Note: the PDK is modified. The flow below ran on ASAP7 with modified .lib files, in which the cells' delays, pin capacitances and power were randomly rescaled. The results are therefore not those of the original ASAP7. The other PDK files (.lef, .gds, wire RC) are unchanged.

<file path="src/rtl/delay_line_writer.sv">
// Serial word writer for the delay-line memory: shifts a captured word LSB first onto DL31 or
// DL44, one bit per strobe, framed by SYNC. Optional parity insertion: DL_WRITER_PARITY_EN.
module delay_line_writer #(
    parameter int unsigned WORD_BITS = 28
) (
    input  logic                 i_clk,
    input  logic                 i_rst,
    input  logic                 i_bitstb,
    input  logic                 i_sync,
    input  logic                 i_load,
    input  logic [WORD_BITS-1:0] i_data,
    input  logic                 i_chsel,
    output logic                 o_busy,
    output logic                 o_done,
    output logic                 o_lost,
    output logic                 o_ferr,
    output logic                 o_dl31,
    output logic                 o_dl44
);

    localparam int unsigned CNT_W = $clog2(WORD_BITS);
    localparam logic [CNT_W-1:0] LAST_IDX = CNT_W'(WORD_BITS - 1);

    typedef enum logic [1:0] {StIdle, StArmed, StShift} state_e;

    state_e               r_state, w_state_d;
    logic [WORD_BITS-1:0] r_word, w_word_d, w_capture;
    logic                 r_chsel, w_chsel_d;
    logic [CNT_W-1:0]     r_count, w_count_d;
    logic                 r_busy, w_busy_d;
    logic                 r_done, w_done_d;
    logic                 r_lost, w_lost_d;
    logic                 r_ferr, w_ferr_d;
    logic                 r_dl31, r_dl44;
    logic                 w_drive, w_bit;

`ifdef DL_WRITER_PARITY_EN
    // Each 14-bit syllable carries odd parity in its top bit.
    always_comb begin
        w_capture     = i_data;
        w_capture[13] = ~(^i_data[12:0]);
        w_capture[27] = ~(^i_data[26:14]);
    end
`else
    assign w_capture = i_data;
`endif

    always_comb begin
        w_state_d = r_state;
        w_word_d  = r_word;
        w_chsel_d = r_chsel;
        w_count_d = r_count;
        w_busy_d  = r_busy;
        w_done_d  = 1'b0;
        w_lost_d  = 1'b0;
        w_ferr_d  = 1'b0;
        w_drive   = 1'b0;
        w_bit     = 1'b0;
        unique case (r_state)
            StIdle: begin
                if (i_load) begin
                    w_word_d  = w_capture;
                    w_chsel_d = i_chsel;
                    w_busy_d  = 1'b1;
                    w_count_d = '0;
                    w_state_d = StArmed;
                end
            end
            StArmed: begin
                w_lost_d = i_load;
                if (i_bitstb && i_sync) begin
                    w_drive   = 1'b1;
                    w_bit     = r_word[0];
                    w_count_d = CNT_W'(1);
                    w_state_d = StShift;
                end
            end
            StShift: begin
                w_lost_d = i_load;
                if (i_bitstb) begin
                    w_drive = 1'b1;
                    if (i_sync) begin
                        // Mid-word SYNC: restart the word with this strobe as bit 0.
                        w_ferr_d  = 1'b1;
                        w_bit     = r_word[0];
                        w_count_d = CNT_W'(1);
                    end else begin
                        w_bit     = r_word[r_count];
                        w_count_d = r_count + CNT_W'(1);
                        if (r_count == LAST_IDX) begin
                            w_done_d  = 1'b1;
                            w_busy_d  = 1'b0;
                            w_count_d = '0;
                            w_state_d = StIdle;
                        end
                    end
                end
            end
            default: w_state_d = StIdle;
        endcase
    end

    always_ff @(posedge i_clk) begin
        if (i_rst) begin
            r_state <= StIdle;
            r_word  <= '0;
            r_chsel <= 1'b0;
            r_count <= '0;
            r_busy  <= 1'b0;
            r_done  <= 1'b0;
            r_lost  <= 1'b0;
            r_ferr  <= 1'b0;
            r_dl31  <= 1'b1;
            r_dl44  <= 1'b1;
        end else begin
            r_state <= w_state_d;
            r_word  <= w_word_d;
            r_chsel <= w_chsel_d;
            r_count <= w_count_d;
            r_busy  <= w_busy_d;
            r_done  <= w_done_d;
            r_lost  <= w_lost_d;
            r_ferr  <= w_ferr_d;
            // Lines are active-low: a written '1' pulls the selected line low for one cycle.
            r_dl31  <= ~(w_drive & ~r_chsel & w_bit);
            r_dl44  <= ~(w_drive & r_chsel & w_bit);
        end
    end

    assign o_busy = r_busy;
    assign o_done = r_done;
    assign o_lost = r_lost;
    assign o_ferr = r_ferr;
    assign o_dl31 = r_dl31;
    assign o_dl44 = r_dl44;

endmodule

</file>
<file path="config.mk">
export PLATFORM = asap7
export DESIGN_NAME = delay_line_writer
export DESIGN_NICKNAME = d
export VERILOG_FILES = /design/src/rtl/delay_line_writer.sv
export SDC_FILE = /design/constraint.sdc
export NUM_CORES = 1
export LEC_CHECK = 0
export ABC_AREA = 1
export ABC_CLOCK_PERIOD_IN_PS = 480
export BUFFER_PORTS_ARGS = -buffer_cell BUFx2_ASAP7_75t_R
export CAP_MARGIN = 20
export CORE_AREA = 1 1 6.5 12
export CORNER = TC
export CTS_CLUSTER_SIZE = 30
export DETAILED_ROUTE_END_ITERATION = 6
export DIE_AREA = 0 0 7.5 13
export GPL_TIMING_DRIVEN = 0
export PLACE_DENSITY = 0.93
export SKIP_CTS_REPAIR_TIMING = 1
export SLEW_MARGIN = 20
export SYNTH_ARGS = -nofsm -noshare
export SYNTH_HDL_FRONTEND = slang
export SYNTH_SLANG_ARGS = --single-unit
export TC_NLDM_LIB_FILES = /design/modified/asap7sc7p5t_AO_RVT_TT_nldm_211120.lib /design/modified/asap7sc7p5t_INVBUF_RVT_TT_nldm_220122.lib /design/modified/asap7sc7p5t_OA_RVT_TT_nldm_211120.lib /design/modified/asap7sc7p5t_SIMPLE_RVT_TT_nldm_211120.lib /design/modified/asap7sc7p5t_SEQ_RVT_TT_nldm_220123.lib
</file>
<file path="constraint.sdc">
# times in ps, capacitances in fF
create_clock -name i_clk -period 480 [get_ports i_clk]
set_clock_uncertainty 5 [all_clocks]
set_input_delay 0 -clock i_clk [delete_from_list [all_inputs] [get_ports i_clk]]
set_output_delay 0 -clock i_clk [all_outputs]
set_load 5 [all_outputs]
</file>
<file path="asap7_excerpts/config.mk">
# Some lines of asap7/config.mk
# The design's config.mk overrides what is set with ?=.
export DONT_USE_CELLS          = *x1p*_ASAP7* *xp*_ASAP7*
export DONT_USE_CELLS          += SDF* ICG*
export PLACE_DENSITY ?= 0.60
export MIN_ROUTING_LAYER       ?= M2
export MIN_CLK_ROUTING_LAYER   ?= M4
export MAX_ROUTING_LAYER       ?= M7
</file>
<file path="asap7_excerpts/tech.lef">
# Some lines of asap7/lef/asap7_tech_1x_201209.lef
LAYER M2
  TYPE ROUTING ;
  DIRECTION HORIZONTAL ;
  WIDTH 0.018 ;
  PITCH 0.045 0.036 ;
END M2
LAYER M3
  TYPE ROUTING ;
  DIRECTION VERTICAL ;
  PITCH 0.036 ;
  WIDTH 0.018 ;
END M3
LAYER M4
  TYPE ROUTING ;
  DIRECTION HORIZONTAL ;
  PITCH 0.048 ;
  WIDTH 0.024 ;
END M4
LAYER M5
  TYPE ROUTING ;
  DIRECTION VERTICAL ;
  PITCH 0.048 ;
  WIDTH 0.024 ;
END M5
LAYER M6
  TYPE ROUTING ;
  DIRECTION HORIZONTAL ;
  PITCH 0.064 ;
  WIDTH 0.032 ;
END M6
LAYER M7
  TYPE ROUTING ;
  DIRECTION VERTICAL ;
  PITCH 0.064 ;
  WIDTH 0.032 ;
  TYPE ROUTING ;
  DIRECTION VERTICAL ;
END M7
# Some lines of asap7/lef/asap7sc7p5t_28_R_1x_220121a.lef
SITE asap7sc7p5t
  CLASS CORE ;
  SIZE 0.054 BY 0.270 ;
END asap7sc7p5t
</file>
<file path="asap7_excerpts/setRC.tcl">
# Some lines of asap7/setRC.tcl
# kohm/um and fF/um, for estimates until the routed wires are extracted.
set_layer_rc -layer M2 -resistance 4.62311E-02 -capacitance 1.84542E-01
set_layer_rc -layer M3 -resistance 3.63251E-02 -capacitance 1.53955E-01
set_layer_rc -layer M4 -resistance 2.03083E-02 -capacitance 1.89434E-01
set_layer_rc -layer M5 -resistance 1.93005E-02 -capacitance 1.71593E-01
set_layer_rc -layer M6 -resistance 1.18619E-02 -capacitance 1.76146E-01
set_layer_rc -layer M7 -resistance 1.25311E-02 -capacitance 1.47030E-01
set_wire_rc -signal -resistance 3.23151E-02 -capacitance 1.73323E-01
set_wire_rc -clock -resistance 5.13971E-02 -capacitance 1.44549E-01
</file>
<file path="asap7_excerpts/modified/cells.lib">
/* Modified .lib (not the original ASAP7 values) */
/* Excerpt of the modified library that the flow read. It holds, for a selection of cell families,
   the type with the most total area after synthesis of the first run. Some cells of the worst setup
   path after layout of the first run are included. Some of that path's arcs have their delay table,
   with only the index points near the path's slews and loads. Of an arc's conditions, only those
   that set its delay on the path are kept. The other tables are samples, cut to their first index
   points. All files have the units and conditions of the first. Other cells, attributes and tables
   are omitted. */
/* /design/modified/asap7sc7p5t_AO_RVT_TT_nldm_211120.lib (modified) */
library (asap7sc7p5t_AO_RVT_TT_nldm_211120) {
  delay_model : table_lookup;
  capacitive_load_unit (1,ff);
  leakage_power_unit : "1pW";
  time_unit : "1ps";
  voltage_unit : "1V";
  input_threshold_pct_fall : 50;
  input_threshold_pct_rise : 50;
  nom_voltage : 0.7;
  output_threshold_pct_fall : 50;
  output_threshold_pct_rise : 50;
  slew_lower_threshold_pct_fall : 10;
  slew_lower_threshold_pct_rise : 10;
  slew_upper_threshold_pct_fall : 90;
  slew_upper_threshold_pct_rise : 90;
  lu_table_template (delay_template_7x7_x1) {
    variable_1 : input_net_transition;
    variable_2 : total_output_net_capacitance;
  }
  cell (AOI21x1_ASAP7_75t_R) {
    area : 0.11664;
    leakage_power () {
      value : 81.2538;
    }
    pin (Y) {
      direction : output;
      function : "(!A1 * !B) + (!A2 * !B)";
      timing () {
        related_pin : "A1";
        timing_sense : negative_unate;
        timing_type : combinational;
        cell_rise (delay_template_7x7_x1) {
          index_1 ("5, 10, 20");
          index_2 ("0.36, 0.72, 1.44");
          values ( \
            "6.82591, 8.10244, 10.5553", \
            "7.86782, 9.13224, 11.5997", \
            "9.42241, 10.9445, 13.6866" \
          );
        }
      }
    }
    pin (A1) {
      direction : input;
      capacitance : 1.20152;
    }
    pin (A2) {
      direction : input;
      capacitance : 1.04035;
    }
    pin (B) {
      direction : input;
      capacitance : 1.22512;
    }
  }
}
/* /design/modified/asap7sc7p5t_INVBUF_RVT_TT_nldm_220122.lib (modified) */
library (asap7sc7p5t_INVBUF_RVT_TT_nldm_211120) {
  lu_table_template (delay_template_7x7_x1) {
    variable_1 : input_net_transition;
    variable_2 : total_output_net_capacitance;
  }
  cell (BUFx12f_ASAP7_75t_R) {
    area : 0.26244;
    leakage_power () {
      value : 564.796;
    }
    pin (Y) {
      direction : output;
      function : "A";
    }
    pin (A) {
      direction : input;
      capacitance : 2.01488;
    }
  }
  cell (BUFx2_ASAP7_75t_R) {
    area : 0.0729;
    pin (Y) {
      direction : output;
      function : "A";
      timing () {
        related_pin : "A";
        timing_sense : positive_unate;
        timing_type : combinational;
        cell_fall (delay_template_7x7_x1) {
          index_1 ("5, 10, 20");
          index_2 ("2.88, 5.76");
          values ( \
            "19.3659, 24.1025", \
            "20.9022, 25.6393", \
            "24.1372, 28.814" \
          );
        }
      }
    }
    pin (A) {
      direction : input;
      capacitance : 0.45948;
    }
  }
  cell (BUFx3_ASAP7_75t_R) {
    area : 0.08748;
    pin (Y) {
      direction : output;
      function : "A";
      timing () {
        related_pin : "A";
        timing_sense : positive_unate;
        timing_type : combinational;
        cell_fall (delay_template_7x7_x1) {
          index_1 ("10, 20");
          index_2 ("2.88, 5.76, 11.52");
          values ( \
            "18.5098, 21.8912, 27.8966", \
            "21.8128, 25.1755, 31.0285" \
          );
        }
      }
    }
    pin (A) {
      direction : input;
      capacitance : 0.541447;
    }
  }
  cell (INVx1_ASAP7_75t_R) {
    area : 0.04374;
    leakage_power () {
      value : 56.2747;
    }
    pin (Y) {
      direction : output;
      function : "!A";
    }
    pin (A) {
      direction : input;
      capacitance : 0.471145;
    }
  }
  cell (INVx2_ASAP7_75t_R) {
    area : 0.05832;
    pin (Y) {
      direction : output;
      function : "!A";
      timing () {
        related_pin : "A";
        timing_sense : negative_unate;
        timing_type : combinational;
        cell_fall (delay_template_7x7_x1) {
          index_1 ("40, 80");
          index_2 ("1.44, 2.88, 5.76, 11.52");
          values ( \
            "9.44985, 12.956, 18.1736, 26.0723", \
            "12.3295, 17.1796, 24.4804, 35.0775" \
          );
        }
      }
    }
    pin (A) {
      direction : input;
      capacitance : 0.906536;
    }
  }
}
/* /design/modified/asap7sc7p5t_OA_RVT_TT_nldm_211120.lib (modified) */
library (asap7sc7p5t_OA_RVT_TT_nldm_211120) {
  lu_table_template (delay_template_7x7_x1) {
    variable_1 : input_net_transition;
    variable_2 : total_output_net_capacitance;
  }
  power_lut_template (power_template_7x7_x1) {
    variable_1 : input_transition_time;
    variable_2 : total_output_net_capacitance;
  }
  cell (OA211x2_ASAP7_75t_R) {
    area : 0.11664;
    leakage_power () {
      value : 98.2365;
    }
    pin (Y) {
      direction : output;
      function : "(A1 * B * C) + (A2 * B * C)";
      timing () {
        related_pin : "B";
        timing_sense : positive_unate;
        timing_type : combinational;
        when : "(A1 * !A2 * C)";
        cell_rise (delay_template_7x7_x1) {
          index_1 ("10, 20");
          index_2 ("1.44, 2.88");
          values ( \
            "19.1485, 21.9651", \
            "20.775, 23.5902" \
          );
        }
      }
      internal_power () {
        related_pin : "C";
        when : "(!A1 * A2 * B)";
        rise_power (power_template_7x7_x1) {
          index_1 ("5, 10");
          index_2 ("1.44, 2.88, 5.76");
          values ( \
            "0.180626, 0.18656, 0.19414", \
            "0.178735, 0.184801, 0.192902" \
          );
        }
      }
    }
    pin (A1) {
      direction : input;
      capacitance : 0.492973;
    }
    pin (A2) {
      direction : input;
      capacitance : 0.522077;
    }
    pin (B) {
      direction : input;
      capacitance : 0.39775;
    }
    pin (C) {
      direction : input;
      capacitance : 0.408499;
    }
  }
}
/* /design/modified/asap7sc7p5t_SIMPLE_RVT_TT_nldm_211120.lib (modified) */
library (asap7sc7p5t_SIMPLE_RVT_TT_nldm_211120) {
  lu_table_template (delay_template_7x7_x1) {
    variable_1 : input_net_transition;
    variable_2 : total_output_net_capacitance;
  }
  power_lut_template (power_template_7x7_x1) {
    variable_1 : input_transition_time;
    variable_2 : total_output_net_capacitance;
  }
  cell (AND3x1_ASAP7_75t_R) {
    area : 0.08748;
    leakage_power () {
      value : 74.5624;
    }
    pin (Y) {
      direction : output;
      function : "(A * B * C)";
      timing () {
        related_pin : "A";
        timing_sense : positive_unate;
        timing_type : combinational;
        cell_rise (delay_template_7x7_x1) {
          index_1 ("5, 10");
          index_2 ("0.72, 1.44");
          values ( \
            "19.9319, 23.3739", \
            "21.1111, 24.5961" \
          );
        }
      }
    }
    pin (A) {
      direction : input;
      capacitance : 0.507189;
    }
    pin (B) {
      direction : input;
      capacitance : 0.475593;
    }
    pin (C) {
      direction : input;
      capacitance : 0.474969;
    }
  }
  cell (NAND2x1_ASAP7_75t_R) {
    area : 0.08748;
    leakage_power () {
      value : 92.1479;
    }
    pin (Y) {
      direction : output;
      function : "(!A) + (!B)";
      timing () {
        related_pin : "B";
        timing_sense : negative_unate;
        timing_type : combinational;
        cell_rise (delay_template_7x7_x1) {
          index_1 ("10, 20, 40");
          index_2 ("0.72, 1.44");
          values ( \
            "6.50368, 8.4279", \
            "8.51738, 10.7391", \
            "11.3766, 14.4079" \
          );
        }
      }
      internal_power () {
        related_pin : "B";
        rise_power (power_template_7x7_x1) {
          index_1 ("5, 10, 20");
          index_2 ("0.72, 1.44, 2.88");
          values ( \
            "0.168689, 0.175399, 0.180834", \
            "0.162052, 0.16731, 0.173391", \
            "0.155487, 0.159488, 0.165547" \
          );
        }
      }
    }
    pin (A) {
      direction : input;
      capacitance : 0.762441;
    }
    pin (B) {
      direction : input;
      capacitance : 0.762555;
    }
  }
  cell (NOR2x1_ASAP7_75t_R) {
    area : 0.08748;
    leakage_power () {
      value : 86.9866;
    }
    pin (Y) {
      direction : output;
      function : "(!A * !B)";
      timing () {
        related_pin : "A";
        timing_sense : negative_unate;
        timing_type : combinational;
        cell_rise (delay_template_7x7_x1) {
          index_1 ("5, 10, 20");
          index_2 ("0.72, 1.44");
          values ( \
            "7.69181, 10.017", \
            "8.93795, 11.2815", \
            "10.9165, 13.5242" \
          );
        }
      }
    }
    pin (A) {
      direction : input;
      capacitance : 1.08147;
    }
    pin (B) {
      direction : input;
      capacitance : 1.09855;
    }
  }
  cell (OR3x1_ASAP7_75t_R) {
    area : 0.08748;
    leakage_power () {
      value : 63.2234;
    }
    pin (Y) {
      direction : output;
      function : "(A) + (B) + (C)";
      timing () {
        related_pin : "A";
        timing_sense : positive_unate;
        timing_type : combinational;
        cell_fall (delay_template_7x7_x1) {
          index_1 ("10, 20, 40");
          index_2 ("0.72, 1.44, 2.88");
          values ( \
            "18.2142, 20.6593, 24.6856", \
            "20.166, 22.6052, 26.6266", \
            "23.8871, 26.3814, 30.4463" \
          );
        }
      }
    }
    pin (A) {
      direction : input;
      capacitance : 0.443632;
    }
    pin (B) {
      direction : input;
      capacitance : 0.414797;
    }
    pin (C) {
      direction : input;
      capacitance : 0.415011;
    }
  }
  cell (XOR2x2_ASAP7_75t_R) {
    area : 0.16038;
    leakage_power () {
      value : 124.433;
    }
    pin (Y) {
      direction : output;
      function : "(A * !B) + (!A * B)";
      timing () {
        related_pin : "A";
        timing_sense : positive_unate;
        timing_type : combinational;
        when : "!B";
        cell_rise (delay_template_7x7_x1) {
          index_1 ("5, 10");
          index_2 ("1.44, 2.88");
          values ( \
            "13.8864, 16.2415", \
            "14.6136, 16.967" \
          );
        }
      }
    }
    pin (A) {
      direction : input;
      capacitance : 0.663003;
    }
    pin (B) {
      direction : input;
      capacitance : 0.699862;
    }
  }
}
/* /design/modified/asap7sc7p5t_SEQ_RVT_TT_nldm_220123.lib (modified) */
library (asap7sc7p5t_SEQ_RVT_TT_nldm_220123) {
  lu_table_template (delay_template_7x7) {
    variable_1 : input_net_transition;
    variable_2 : total_output_net_capacitance;
  }
  power_lut_template (passive_power_template_7x1) {
    variable_1 : input_transition_time;
  }
  cell (DFFHQNx1_ASAP7_75t_R) {
    area : 0.2916;
    leakage_power () {
      value : 209.061;
    }
    pin (QN) {
      direction : output;
      function : "IQN";
      timing () {
        related_pin : "CLK";
        timing_sense : non_unate;
        timing_type : rising_edge;
        cell_rise (delay_template_7x7) {
          index_1 ("20, 40");
          index_2 ("2.88, 5.76");
          values ( \
            "61.4523, 74.0938", \
            "66.5905, 79.228" \
          );
        }
      }
    }
    pin (CLK) {
      direction : input;
      capacitance : 0.41302;
      internal_power () {
        when : "(!D * !QN)";
        fall_power (passive_power_template_7x1) {
          index_1 ("5, 10, 20");
          values ( \
            "0.52793, 0.524773, 0.519346" \
          );
        }
      }
    }
    pin (D) {
      direction : input;
      capacitance : 0.486175;
    }
    ff (IQN,IQNN) {
      clocked_on : "CLK";
      next_state : "!D";
    }
  }
}
</file>
(results with the modified .lib)
# Word-level counts from Yosys, hierarchy flattened
# Index checks and enable logic that the tools add are counted.
[word_totals] reg_bits=42 out_inout_bits=6 word_cells=70
[classes] n_addsub=1 order_cmp=1 eq_ne=8 n_mux=28 bitwise_logic=10 reduce_logical=12
[ops] operator="2-to-1 mux 5 bit" n=5
[ops] operator="case mux 5 bit (3 select lines)" n=1
[ops] operator="2-to-1 mux 1 bit" n=12
[ops] operator="2-to-1 mux 2 bit" n=5
[ops] operator="!= test 2 bit, second input constant" n=5
[ops] operator="AND reduction 5 bit" n=2
[ops] operator="less-than comparator 5 x 6 -> 1 bit, second input constant" n=1
[ops] operator="inverter 1 bit" n=6
[ops] operator="case mux 1 bit (2 select lines)" n=3
[ops] operator="case mux 2 bit (3 select lines)" n=1
[ops] operator="adder 5 x 1 -> 5 bit, second input constant" n=1
[ops] operator="binary-select mux 1 bit (select 5 bit)" n=1
[ops] operator="== test 5 bit, second input constant" n=1
[ops] operator="bitwise AND 1 bit" n=4
[ops] operator="AND reduction 4 bit" n=1
[ops] operator="OR reduction 2 bit" n=2
[ops] operator="OR reduction 4 bit" n=1
[ops] operator="nonzero test 3 bit" n=1
[ops] operator="OR reduction 3 bit" n=1
[ops] operator="== test 2 x 1 -> 1 bit, second input constant" n=1
[ops] operator="== test 2 bit, second input constant" n=1
[ops] operator="logical NOT 2 bit" n=1
[ops] operator="AND reduction 2 bit" n=1
[ops] operator="nonzero test 2 bit" n=1
[ops] operator="logical AND 1 bit" n=1

# Longest topological paths before layout
# Gate-level depths: netlist of the first run.
[depth] depth_word=7 ltp_mapped=12 ltp_nobuf=11

# Least setup slack after synthesis of the first run
# OpenSTA, ideal clock, no wires.
[synth_timing] path_kind="reg2reg" from="register r_state[1]" to="register r_word[8]" setup_time_ps=14.1 arrival_ps=162.9 required_ps=460.9 path_slack_ps=298.0 path_stages_with_launch=7 n_path_buf=2 path_cell_list="DFFHQNx1 -> INVx2 -> OR3x1 -> BUFx2 -> BUFx3 -> NAND2x1 -> OA211x2"
[synth_via] elab_chain_cells=2
[synth_rtl] element="start: declaration" line="26" source="state_e r_state, w_state_d;"
[synth_rtl] element="start signal: assignment" line="105" source="r_state <= StIdle;"
[synth_rtl] element="start signal: assignment" line="116" source="r_state <= w_state_d;"
[synth_rtl] element="logical NOT 2 bit" line="59" source="unique case (r_state)"
[synth_rtl] element="AND reduction 2 bit (no source line)"
[synth_rtl] element="end signal: assignment" line="117" source="r_word <= w_word_d;"
[synth_rtl] element="end: declaration" line="27" source="logic [WORD_BITS-1:0] r_word, w_word_d, w_capture;"
# Every way passes these cells.
# A chain may end at the register's enable or synchronous reset.

# Final worst setup path of the first run
[layout_timing] from="register r_state[1]" to="register r_word[6]"
# The elaborated chain is that of the path after synthesis.

# The excerpt's cells in the synthesized netlist of the first run
[synth_cell_usage] cell_type="DFFHQNx1" n=42 total_area_um2=12.247
[synth_cell_usage] cell_type="NAND2x1" n=75 total_area_um2=6.561
[synth_cell_usage] cell_type="OA211x2" n=29 total_area_um2=3.383
[synth_cell_usage] cell_type="INVx1" n=20 total_area_um2=0.875
[synth_cell_usage] cell_type="AOI21x1" n=7 total_area_um2=0.816
[synth_cell_usage] cell_type="BUFx12f" n=3 total_area_um2=0.787
[synth_cell_usage] cell_type="BUFx3" n=6 total_area_um2=0.525
[synth_cell_usage] cell_type="OR3x1" n=6 total_area_um2=0.525
[synth_cell_usage] cell_type="BUFx2" n=5 total_area_um2=0.364
[synth_cell_usage] cell_type="NOR2x1" n=4 total_area_um2=0.350
[synth_cell_usage] cell_type="XOR2x2" n=2 total_area_um2=0.321
[synth_cell_usage] cell_type="INVx2" n=5 total_area_um2=0.292
[synth_cell_usage] cell_type="AND3x1" n=3 total_area_um2=0.262
[synth_cell_usage] cell_type="other types (15)" n=58 total_area_um2=7.582
[synth_cell_usage] cell_type="all cells" n=265 total_area_um2=34.890

# Slew, load and delay along the final worst setup path of the first run
# Loads are pin plus wire capacitance. Wire resistance can move a delay away from a plain table lookup.
[layout_launch] path_kind="reg2reg" launch_clock_arrival_ps=50.4
[layout_path_arcs] cell_type="DFFHQNx1" arc="CLK to QN" edges="rise to rise" wire_delay_in_ps=0.0 in_slew_ps=21.5 fanout=4 output_load_fF=4.47 cell_delay_ps=68.5 t_out_ps=118.9
[layout_path_arcs] cell_type="INVx2" arc="A to Y" edges="rise to fall" wire_delay_in_ps=0.5 in_slew_ps=49.7 fanout=4 output_load_fF=4.03 cell_delay_ps=16.1 t_out_ps=135.5
[layout_path_arcs] cell_type="OR3x1" arc="A to Y" edges="fall to fall" wire_delay_in_ps=0.2 in_slew_ps=19.4 fanout=1 output_load_fF=1.07 cell_delay_ps=21.2 t_out_ps=156.9
[layout_path_arcs] cell_type="BUFx2" arc="A to Y" edges="fall to fall" wire_delay_in_ps=0.2 in_slew_ps=9.8 fanout=6 output_load_fF=4.17 cell_delay_ps=22.8 t_out_ps=179.9
[layout_path_arcs] cell_type="BUFx3" arc="A to Y" edges="fall to fall" wire_delay_in_ps=0.3 in_slew_ps=17.4 fanout=10 output_load_fF=9.60 cell_delay_ps=27.0 t_out_ps=207.1
[layout_path_arcs] cell_type="NAND2x1" arc="B to Y" edges="fall to rise" wire_delay_in_ps=2.3 in_slew_ps=26.6 fanout=1 output_load_fF=0.55 cell_delay_ps=8.9 t_out_ps=218.3
[layout_path_arcs] cell_type="OA211x2" arc="B to Y" edges="rise to rise" wire_delay_in_ps=0.1 in_slew_ps=10.1 fanout=1 output_load_fF=0.94 cell_delay_ps=18.2 t_out_ps=236.6
[layout_path_arcs] cell_type="BUFx2" arc="A to Y" edges="rise to rise" wire_delay_in_ps=0.1 in_slew_ps=8.2 fanout=1 output_load_fF=0.77 cell_delay_ps=15.1 t_out_ps=251.7
[layout_capture] arrival_ps=251.8 required_ps=514.4 path_slack_ps=262.6

(results with the modified .lib)
==> qor.yml, run 1 <==
final_layout:
  multi_input_area_sq_um: 18.6
  fillers: 229
  final_util_pct: 81.8
  final-seq-area_sq_um: 12.2
  mostFrequentLayoutCells: "BUFx2, NAND2x1, DFFHQNx1, OA211x2, NAND3x1"
  area_delta_synth_final_pct: 38.2
  layout_commonest_cell: "BUFx2"
  diodes: 0
  nNetsFinal: 446
  drive_gt1_share_pct: 52.3
setup_path:
  critPathCapture: "r_word[6]"
  cp_num_buf_inv: 4
  r2r_slack_ps: 263
  cp_max_fo: 10
  crit_start: "r_state[1]"
  critPathCaptureType: "register"
  r2r_start: "r_state[1]"
  worstPathArrival_ps: 252
  crit_chain: "INVx2 -> OR3x1 -> BUFx2 -> BUFx3 -> NAND2x1 -> OA211x2 -> BUFx2"
  rr_endpoint: "r_word[6]"
  cp_common_cell: "BUFx2"
  slowest_stage: "DFFHQNx1"
  critPathMaxStageDelay_ps: 69
  worst_setup_path_start_kind: "register"
  critical_path_class: "register to register"
  crit_required_ps: 514
  worst-path-stages: 7
  rr_worst_depth: 7
  crit_family: "buffers and inverters"
logic_synthesis:
  synth_cells: 265
  synth.cell_area_sq_um: 34.9
  yosys.area_share.simple_pct: 34.4
  synth_xor_xnor_area_share_pct: 0.919
  synth_comb_area_leader: "simple AND/OR/NAND/NOR gates"
  synth_nets: 299
  async_flop_share_pct: 0
  synthDistinctLibCells: 28
  synth.ff_latch_count: 42
  ys_seq_area_share_pct: 35.1
  avgSynthCellArea_sq_um: 0.132
  yosysWarnings: 1
  synthAdderAreaFrac_pct: 0
  ys.flop_type: "DFFHQNx1"
  synth_compound_area_share_pct: 18.1
timing:
  hold_viol_final: 1
  post-route-period-util_pct: 45.3
  setup_viol: 0
  fmax_mhz: 4600
  slew_viol_final: 0
  max-slew-margin-rel_pct: 83.5
  layout_setup_ws_ps: 263
  tightest_slew_ps: 52.9
  hold_ws_ps: -1.09
  timing.final.crit_period_ps: 217
  tns_ps: 0
  rsz0062_at_grt: "false"
die:
  dieArea_sq_um: 97.5
  die_w_microns: 7.50
  ios: 40
  fp-row-count: 40
  core_area_sq_um: 58.9
  start_util_pct: 59.2
  fp.dieH_microns: 13
cts:
  cts_inserted_buffers: 5
  htreeDepth: 2
  root_buffer: "BUFx4"
  cts_tree: "done"
  clkSinkCount: 42
  clk_pin_slew_ps: 22
  clk_latency_ps: 51
  cts.path.max_buffers: 2
pwr:
  powerDensity_nw_per_um2: 5010
  max-vdd-ir-drop_v: 0.00367
  p_leak_nw: 34.2
  report.power.total_uw: 242
placed_design:
  gp_congestion: 0.525
  dp_slack_ps: 285
  io_buffers: 38
  place_hpwl_microns: 476
route:
  ant_nets: 0
  dr.first_iter.drc_count: 49
  vias_per_cell: 5.67
  drt-total-wl_microns: 762
  vias: 2797
  wl_m4_microns: 48
  wire_per_inst_microns: 1.55
  wl_m2_microns: 229
  drt-pass1-iter-count: 4
  drc: 0
  dr_wl_m3_microns: 451
status:
  violations: "negative hold slack"
  status: "finished, violations left"
global_routing:
  grt_max_degree: 13
  grt_pass1_vias: 2350
  grt_use_total_pct: 7.91
  overflow: 0
  grt_pass1_wl_microns: 981
flow_run:
  max_cap_violations: 0
worst_hold_path:
  hold_class: "primary input to register"
metrics by stage:
| step | hold slack, ps | cells | instance area, sq um |
|---|---|---|---|
| 6_report | -1.09 | 493 | 48.2 |
| 5_1_grt | 1.10 | 493 | 48.2 |
| 4_1_cts | -44.1 | 391 | 40.8 |
| 3_5_place_dp | 11.8 | 383 | 40.0 |
| 3_3_place_gp | 11.2 | 383 | 40.0 |
| 2_1_floorplan | 1.11 | 265 | 34.9 |
worst min-delay path by stage:
| stage | start | endpoint | slack, ps | depth (start not counted) |
|---|---|---|---|---|
| floorplan | i_load | o_lost | 1 | 3 |
| global placement | i_rst | r_count[4] | 11 | 2 |
| detailed placement | i_rst | r_count[4] | 12 | 2 |
| CTS | i_rst | r_count[4] | -44 | 2 |
| global route | i_bitstb | r_state[0] | 1 | 6 |
| finish | i_bitstb | r_state[0] | -1 | 6 |
routing by layer:
metal | global-route usage (%) | vias up | share of wire (%)
M7 | 0 | - | 0
M6 | 0 | 0 | 0
M5 | 3.86 | 0 | 4.2
M4 | 2.58 | 37 | 6.3
M3 | 19.1 | 139 | 59
M2 | 12.4 | 1466 | 30
M1 | - | 1155 | -
cell usage after synthesis (4+ instances only):
cell type  count  area, sq um
NAND2x1       75         6.56
OA211x2       29         3.38
BUFx3          6        0.525
OR3x1          6        0.525
BUFx2          5        0.365
DFFHQNx1      42         12.2
OAI21x1       15         1.75
AOI21x1        7        0.816
NOR2x1         4        0.350
INVx1         20        0.875
INVx3          4        0.292
NAND3x1       21         3.37
INVx2          5        0.292
power breakdown:
| group | internal, mW | leakage, nW | total, mW | switching [mW] |
|---|---|---|---|---|
| sequential | 0.104 | 8.58 | 0.110 | 0.00598 |
| clock | 0.0238 | 0.637 | 0.0554 | 0.0316 |
| combinational | 0.0391 | 25.0 | 0.0759 | 0.0368 |
| total | 0.167 | 34.2 | 0.242 | 0.0743 |
worst reg2reg max path, stage by stage (launching register included):
cell and delay, ps:
DFFHQNx1 69, INVx2 17, OR3x1 21, BUFx2 23
BUFx3 27, NAND2x1 11, OA211x2 18, BUFx2 15
kinds of logic (layout without fill, tap and decap cells):
family,count (synthesis),in the layout
AO/OA/AOI/OAI,55,55
XOR/XNOR,2,2
flip-flops,42,42
AND/OR/NAND/NOR,117,117
buffers and inverters,49,197
layout make-up:
type,instances,share of cell area (%)
multi-input cells,174,38.7
flip-flops and latches,42,25.4
repair buffers,140,21.2
well taps,80,4.84
plain buffers,18,4.48
inverters,31,3.81
clock buffers,7,1.45
clock inverters,1,0.151
registers in the layout (all words and copies together), names as in the netlist:
| name | cells |
|---|---|
| o_busy | 1 |
| o_dl31 | 1 |
| o_dl44 | 1 |
| o_lost | 1 |
| r_state | 2 |
| r_chsel | 1 |
| r_word | 28 |
| r_count | 5 |
| o_done | 1 |
| o_ferr | 1 |
No activity file was read; power rests on OpenSTA's default activity.
==> inputs of run 2 (changes only) <==
--- a/config.mk
+++ b/config.mk
@@ -6,16 +6,16 @@
 export NUM_CORES = 1
 export LEC_CHECK = 0
 export ABC_AREA = 1
-export ABC_CLOCK_PERIOD_IN_PS = 480
+export ABC_CLOCK_PERIOD_IN_PS = 205
 export BUFFER_PORTS_ARGS = -buffer_cell BUFx2_ASAP7_75t_R
 export CAP_MARGIN = 20
-export CORE_AREA = 1 1 6.5 12
+export CORE_AREA = 1 1 6.7 12.4
 export CORNER = TC
 export CTS_CLUSTER_SIZE = 30
 export DETAILED_ROUTE_END_ITERATION = 6
-export DIE_AREA = 0 0 7.5 13
+export DIE_AREA = 0 0 7.7 13.4
 export GPL_TIMING_DRIVEN = 0
-export PLACE_DENSITY = 0.93
+export PLACE_DENSITY = 0.88
 export SKIP_CTS_REPAIR_TIMING = 1
 export SLEW_MARGIN = 20
 export SYNTH_ARGS = -nofsm -noshare
==> constraint.sdc (replaced) <==
# times in ps, capacitances in fF
create_clock -name i_clk -period 205 [get_ports i_clk]
set_clock_uncertainty 5 [all_clocks]
set_input_delay 0 -clock i_clk [delete_from_list [all_inputs] [get_ports i_clk]]
set_output_delay 0 -clock i_clk [all_outputs]
set_load 5 [all_outputs]
(results with the modified .lib)
==> run 2 against run 1 <==
  * The flow now finishes without violations
  * Sequential cell count unchanged
  * Register-to-register slack worse by 260 ps
  * Combinational power up 120%
  * Sequential share of layout area is 0.11 points higher
  * Power is 130% higher
  * Wire length down 6.0%
  * Clock power is 130% higher
  * Clock-buffer cell count is the same
  * Worst hold slack better by 2.6 ps
  * Core utilization decreased by 5.3 points
  * Non-clock buffer count fell by 3
  * Final cell count fell by 0.20%
  * Critical path type unchanged
  * Largest power group unchanged
==> qor.yml, run 2 (same netlist as run 1, synthesis figures left out) <==
cts:
  clk_pin_slew_ps: 21  # was 22 ps
  cts_tree: "done"  # unchanged
  cts_inserted_buffers: 5  # unchanged
  htreeDepth: 2  # unchanged
  clk_latency_ps: 50  # was 51 ps
  clkSinkCount: 42  # unchanged
  root_buffer: "BUFx4"  # unchanged
  cts.path.max_buffers: 2  # unchanged
worst_hold_path:
  hold_class: "primary input to register"  # unchanged
die:
  die_w_microns: 7.70  # was 7.50 microns
  fp-row-count: 41  # was 40
  start_util_pct: 55.6  # was 59.2%
  dieArea_sq_um: 103  # was 97.5 sq um
  ios: 40  # unchanged
  core_area_sq_um: 62.8  # was 58.9 sq um
  fp.dieH_microns: 13.4  # was 13 microns
final_layout:
  drive_gt1_share_pct: 52.2  # was 52.3%
  layout_commonest_cell: "BUFx2"  # unchanged
  diodes: 0  # unchanged
  nNetsFinal: 443  # was 446
  largest_register_ffs: 28  # unchanged
  finalInstanceArea_sq_um: 48.1  # was 48.2 sq um
  mostFrequentLayoutCells: "BUFx2, NAND2x1, DFFHQNx1, OA211x2, NAND3x1"  # unchanged
  fillers: 301  # was 229
  reg_top3: "r_word x28, r_count x5, r_state x2"  # unchanged
  area_delta_synth_final_pct: 37.7  # was 38.2%
  top_register: "r_word"  # unchanged
route:
  wl_m4_microns: 44  # was 48 microns
  vias_per_cell: 5.61  # was 5.67
  drt-pass1-iter-count: 4  # unchanged
  ant_nets: 0  # unchanged
  wl_m2_microns: 214  # was 229 microns
  dr.first_iter.drc_count: 24  # was 49
  drc: 0  # unchanged
  wire_per_inst_microns: 1.46  # was 1.55 microns
  vias: 2761  # was 2797
  drt-total-wl_microns: 716  # was 762 microns
  dr_wl_m3_microns: 411  # was 451 microns
global_routing:
  grt_use_total_pct: 7.33  # was 7.91%
  overflow: 0  # unchanged
  grt_pass1_vias: 2215  # was 2350
  grt_max_degree: 13  # unchanged
  grt_pass1_wl_microns: 954  # was 981 microns
setup_path:
  critPathMaxStageDelay_ps: 67  # was 69 ps
  worst_setup_path_start_kind: "register"  # unchanged
  critical_path_class: "register to register"  # unchanged
  crit_family: "flip-flops"  # was buffers and inverters
  crit_required_ps: 241  # was 514 ps
  cp_num_buf_inv: 3  # was 4
  worstPathArrival_ps: 234  # was 252 ps
  cp_max_fo: 10  # unchanged
  critPathCaptureType: "register"  # unchanged
  slowest_stage: "DFFHQNx1"  # unchanged
  crit_chain: "INVx2 -> OR3x1 -> BUFx2 -> BUFx3 -> NAND2x1 -> OA211x2"  # was INVx2 -> OR3x1 -> BUFx2 -> BUFx3 -> NAND2x1 -> OA211x2 -> BUFx2
flow_run:
  max_cap_violations: 0  # unchanged
status:
  status: "finished clean"  # was finished, violations left
placed_design:
  post_dp_cell_area_sq_um: 40.1  # was 40.0 sq um
  place_hpwl_microns: 467  # was 476 microns
  io_buffers: 38  # unchanged
  gp_congestion: 0.498  # was 0.525
  dp_slack_ps: 11.9  # was 285 ps
timing:
  tightest_slew_ps: 49.2  # was 52.9 ps
  rsz0062_at_grt: "false"  # unchanged
  max-slew-margin-rel_pct: 84.6  # was 83.5%
  post-route-period-util_pct: 96.7  # was 45.3%
  hold_viol_final: 0  # was 1
  fmax_mhz: 5050  # was 4600 MHz
  timing.final.crit_period_ps: 198  # was 217 ps
  setup_viol: 0  # unchanged
  slew_viol_final: 0  # unchanged
  tns_ps: 0  # unchanged
  layout_setup_ws_ps: 6.79  # was 263 ps
pwr:
  p_leak_nw: 33.5  # was 34.2 nW
  max-vdd-ir-drop_v: 0.00881  # was 0.00367 V
  powerDensity_nw_per_um2: 11600  # was 5010 nW/um^2
==> run 2: final timing paths <==
| path | startpoint | to | slack [ps] | cells past startpoint |
|---|---|---|---|---|
| setup / recovery | r_state[1] | r_word[5] | 7 | 6 |
| hold / removal | i_rst | o_busy | 1 | 5 |
| setup reg to reg | r_state[1] | r_word[5] | 7 | 6 |
| hold reg to reg | o_busy | o_busy | 46 | 3 |
==> run 2: stage by stage <==
| stage | std cells | utilization [%] | total power, mW | hold slack (ps) |
|---|---|---|---|---|
| 2_1_floorplan | 265 | - | 0.380 | 1.11 |
| 3_3_place_gp | 385 | 63.8 | 0.402 | 11.3 |
| 3_5_place_dp | 385 | 63.8 | 0.403 | 11.6 |
| 4_1_cts | 393 | 65.0 | 0.523 | -44.2 |
| 5_1_grt | 492 | 76.6 | 0.571 | 0.274 |
| 6_report | 492 | 76.6 | 0.555 | 1.46 |
==> run 2: final cells by class <==
cell class | count | area (sq um) | share of cell area (%)
sequential | 42 | 12.3 | 25.5
clock buffer | 7 | 0.700 | 1.46
tap | 82 | 2.39 | 4.98
buffer | 18 | 2.16 | 4.49
clock inverter | 1 | 0.0729 | 0.152
inverter | 31 | 1.84 | 3.82
timing repair buffer | 137 | 9.99 | 20.8
multi-input combinational | 174 | 18.6 | 38.8
==> run 2: power breakdown <==
| part | internal [mW] | leakage (nW) | switching [mW] |
|---|---|---|---|
| logic | 0.0870 | 24.2 | 0.0819 |
| clock network | 0.0557 | 0.637 | 0.0727 |
| registers | 0.244 | 8.63 | 0.0134 |
==> run 2: worst register-to-register path, stage delays in order, from the launching register on <==
cell      delay, ps
DFFHQNx1         67
INVx2            16
OR3x1            21
BUFx2            22
BUFx3            27
NAND2x1          12
OA211x2          18
==> run 2: metal layers <==
metal / up-vias / share of wire (%) / GRT usage (%)
M2: 1465 / 30 / 12.0
M4: 35 / 6.1 / 2.35
M1: 1149 / - / -
M5: 0 / 6.3 / 4.18
M3: 112 / 57 / 16.8
M7: - / 0 / 0
M6: 0 / 0 / 0
==> inputs of run 3 (changes only) <==
--- a/config.mk
+++ b/config.mk
@@ -11,6 +11,7 @@
 export CAP_MARGIN = 20
 export CORE_AREA = 1 1 6.7 12.4
 export CORNER = TC
+export CTS_BUF_LIST = BUFx4_ASAP7_75t_R BUFx8_ASAP7_75t_R BUFx16f_ASAP7_75t_R
 export CTS_CLUSTER_SIZE = 30
 export DETAILED_ROUTE_END_ITERATION = 6
 export DIE_AREA = 0 0 7.7 13.4
(results with the modified .lib)
==> run 3 against run 2 <==
  * Power decreased by 0.70%
  * Via count hardly changed
  * Wire length increased by 0.84%
  * Sequential power about the same
  * Register-to-register slack about the same
  * Critical endpoint unchanged
  * Largest cell class unchanged
  * Largest power group unchanged
==> qor.yml, run 3 (same netlist as run 1, synthesis figures left out) <==
timing:
  hold_viol_final: 0  # unchanged
  post-route-period-util_pct: 96.9  # was 96.7%
  fmax_mhz: 5030  # was 5050 MHz
  tightest_slew_ps: 50.3  # was 49.2 ps
  setup_viol: 0  # unchanged
  timing.final.crit_period_ps: 199  # was 198 ps
  max-slew-margin-rel_pct: 84.3  # was 84.6%
  slew_viol_final: 0  # unchanged
  hold_ws_ps: 0.878  # was 1.46 ps
  rsz0062_at_grt: "false"  # unchanged
  tns_ps: 0  # unchanged
  layout_setup_ws_ps: 6.29  # was 6.79 ps
pwr:
  comb_power_share_pct: 30.7  # was 30.4%
  powerDensity_nw_per_um2: 11500  # was 11600 nW/um^2
  p_clk_share_pct: 22.6  # was 23.1%
  switchingPower_uw: 168  # about the same
  switching_share_pct: 30.5  # was 30.3%
  report.power.total_uw: 551  # was 555 uW
  seqPwrFrac_pct: 46.8  # was 46.4%
  max-vdd-ir-drop_v: 0.00883  # was 0.00881 V
  p_leak_nw: 33.5  # about the same
  cell_internal_pwr_uw: 383  # was 387 uW
die:
  ios: 40  # unchanged
  fp.dieH_microns: 13.4  # unchanged
  core_area_sq_um: 62.8  # unchanged
  dieArea_sq_um: 103  # unchanged
  start_util_pct: 55.6  # unchanged
  fp-row-count: 41  # unchanged
  die_w_microns: 7.70  # unchanged
final_layout:
  final-seq-area_sq_um: 12.3  # unchanged
  layout_commonest_cell: "BUFx2"  # unchanged
  top_register: "r_word"  # unchanged
  fillers: 304  # was 301
  fin_cells: 492  # unchanged
  final_util_pct: 76.5  # was 76.6%
  multi_input_area_sq_um: 18.6  # unchanged
  largest_register_ffs: 28  # unchanged
  mostFrequentLayoutCells: "BUFx2, NAND2x1, DFFHQNx1, OA211x2, NAND3x1"  # unchanged
  diodes: 0  # unchanged
  nNetsFinal: 443  # unchanged
  finalInstanceArea_sq_um: 48.0  # was 48.1 sq um
  area_delta_synth_final_pct: 37.7  # about the same
  drive_gt1_share_pct: 52.2  # unchanged
  reg_top3: "r_word x28, r_count x5, r_state x2"  # unchanged
setup_path:
  critical_path_class: "register to register"  # unchanged
  worst_setup_path_start_kind: "register"  # unchanged
  worstPathArrival_ps: 234  # about the same
  slowest_stage: "DFFHQNx1"  # unchanged
  cp_max_fo: 10  # unchanged
  crit_chain: "INVx2 -> OR3x1 -> BUFx2 -> BUFx3 -> NAND2x1 -> OA211x2"  # unchanged
  cp_num_buf_inv: 3  # unchanged
  crit_family: "flip-flops"  # unchanged
  critPathCaptureType: "register"  # unchanged
  critPathMaxStageDelay_ps: 67  # about the same
  crit_required_ps: 241  # about the same
route:
  drt-total-wl_microns: 722  # was 716 microns
  vias_per_cell: 5.61  # about the same
  ant_nets: 0  # unchanged
  wire_per_inst_microns: 1.47  # was 1.46 microns
  vias: 2760  # was 2761
  drc: 0  # unchanged
  drt-pass1-iter-count: 4  # unchanged
  dr.first_iter.drc_count: 20  # was 24
global_routing:
  grt_use_total_pct: 7.33  # unchanged
  grt_max_degree: 13  # unchanged
  grt_pass1_vias: 2216  # was 2215
  overflow: 0  # unchanged
  grt_pass1_wl_microns: 954  # unchanged
flow_run:
  max_cap_violations: 0  # unchanged
placed_design:
  place_hpwl_microns: 467  # unchanged
  placed_cells: 385  # unchanged
  post_dp_cell_area_sq_um: 40.1  # unchanged
  io_buffers: 38  # unchanged
  gp_congestion: 0.498  # unchanged
  dp_slack_ps: 11.9  # unchanged
cts:
  root_buffer: "BUFx4"  # unchanged
  cts.path.max_buffers: 2  # unchanged
  clk_pin_slew_ps: 20  # was 21 ps
  cts_tree: "done"  # unchanged
  htreeDepth: 2  # unchanged
  clkSinkCount: 42  # unchanged
  cts_inserted_buffers: 5  # unchanged
  clk_latency_ps: 50  # about the same
worst_hold_path:
  hold_class: "primary input to register"  # unchanged
status:
  status: "finished clean"  # unchanged
run 3: layout make-up:
class	instances	area share, %
flip-flops and latches	42	25.5
multi-input cells	174	38.8
inverters	31	3.83
clock inverters	2	0.273
plain buffers	18	4.49
clock buffers	6	1.28
repair buffers	137	20.8
well taps	82	4.98
run 3: worst paths after layout:
| check | start | to | slack, ps | cells after the start |
|---|---|---|---|---|
| max | r_state[1] | r_word[5] | 6 | 6 |
| min | i_rst | o_busy | 0.9 | 5 |
| max reg2reg | r_state[1] | r_word[5] | 6 | 6 |
| min reg2reg | o_busy | o_busy | 46 | 3 |
run 3: per-layer routing:
| metal | part of all wire [%] | vias up | wire length, microns | track usage, % |
|---|---|---|---|---|
| M7 | 0 | - | 0 | 0 |
| M6 | 0 | 0 | 0 | 0 |
| M5 | 6.2 | 0 | 45 | 4.18 |
| M4 | 6.6 | 33 | 48 | 2.35 |
| M3 | 57 | 121 | 412 | 16.8 |
| M2 | 30 | 1457 | 216 | 12.0 |
| M1 | - | 1149 | - | - |
run 3: worst register-to-register path, stage delays in order, from the launching register on:
cell,delay (ps)
DFFHQNx1,67
INVx2,16
OR3x1,21
BUFx2,22
BUFx3,27
NAND2x1,12
OA211x2,18
run 3: power by group through the flow:
stage / sequential [mW] / combinational (mW) / clock (mW)
finish: 0.258 / 0.169 / 0.124
global route: 0.259 / 0.177 / 0.132
CTS: 0.258 / 0.138 / 0.124
detailed placement: 0.266 / 0.137 / 0
global placement: 0.266 / 0.136 / 0
floorplan: 0.264 / 0.115 / 0
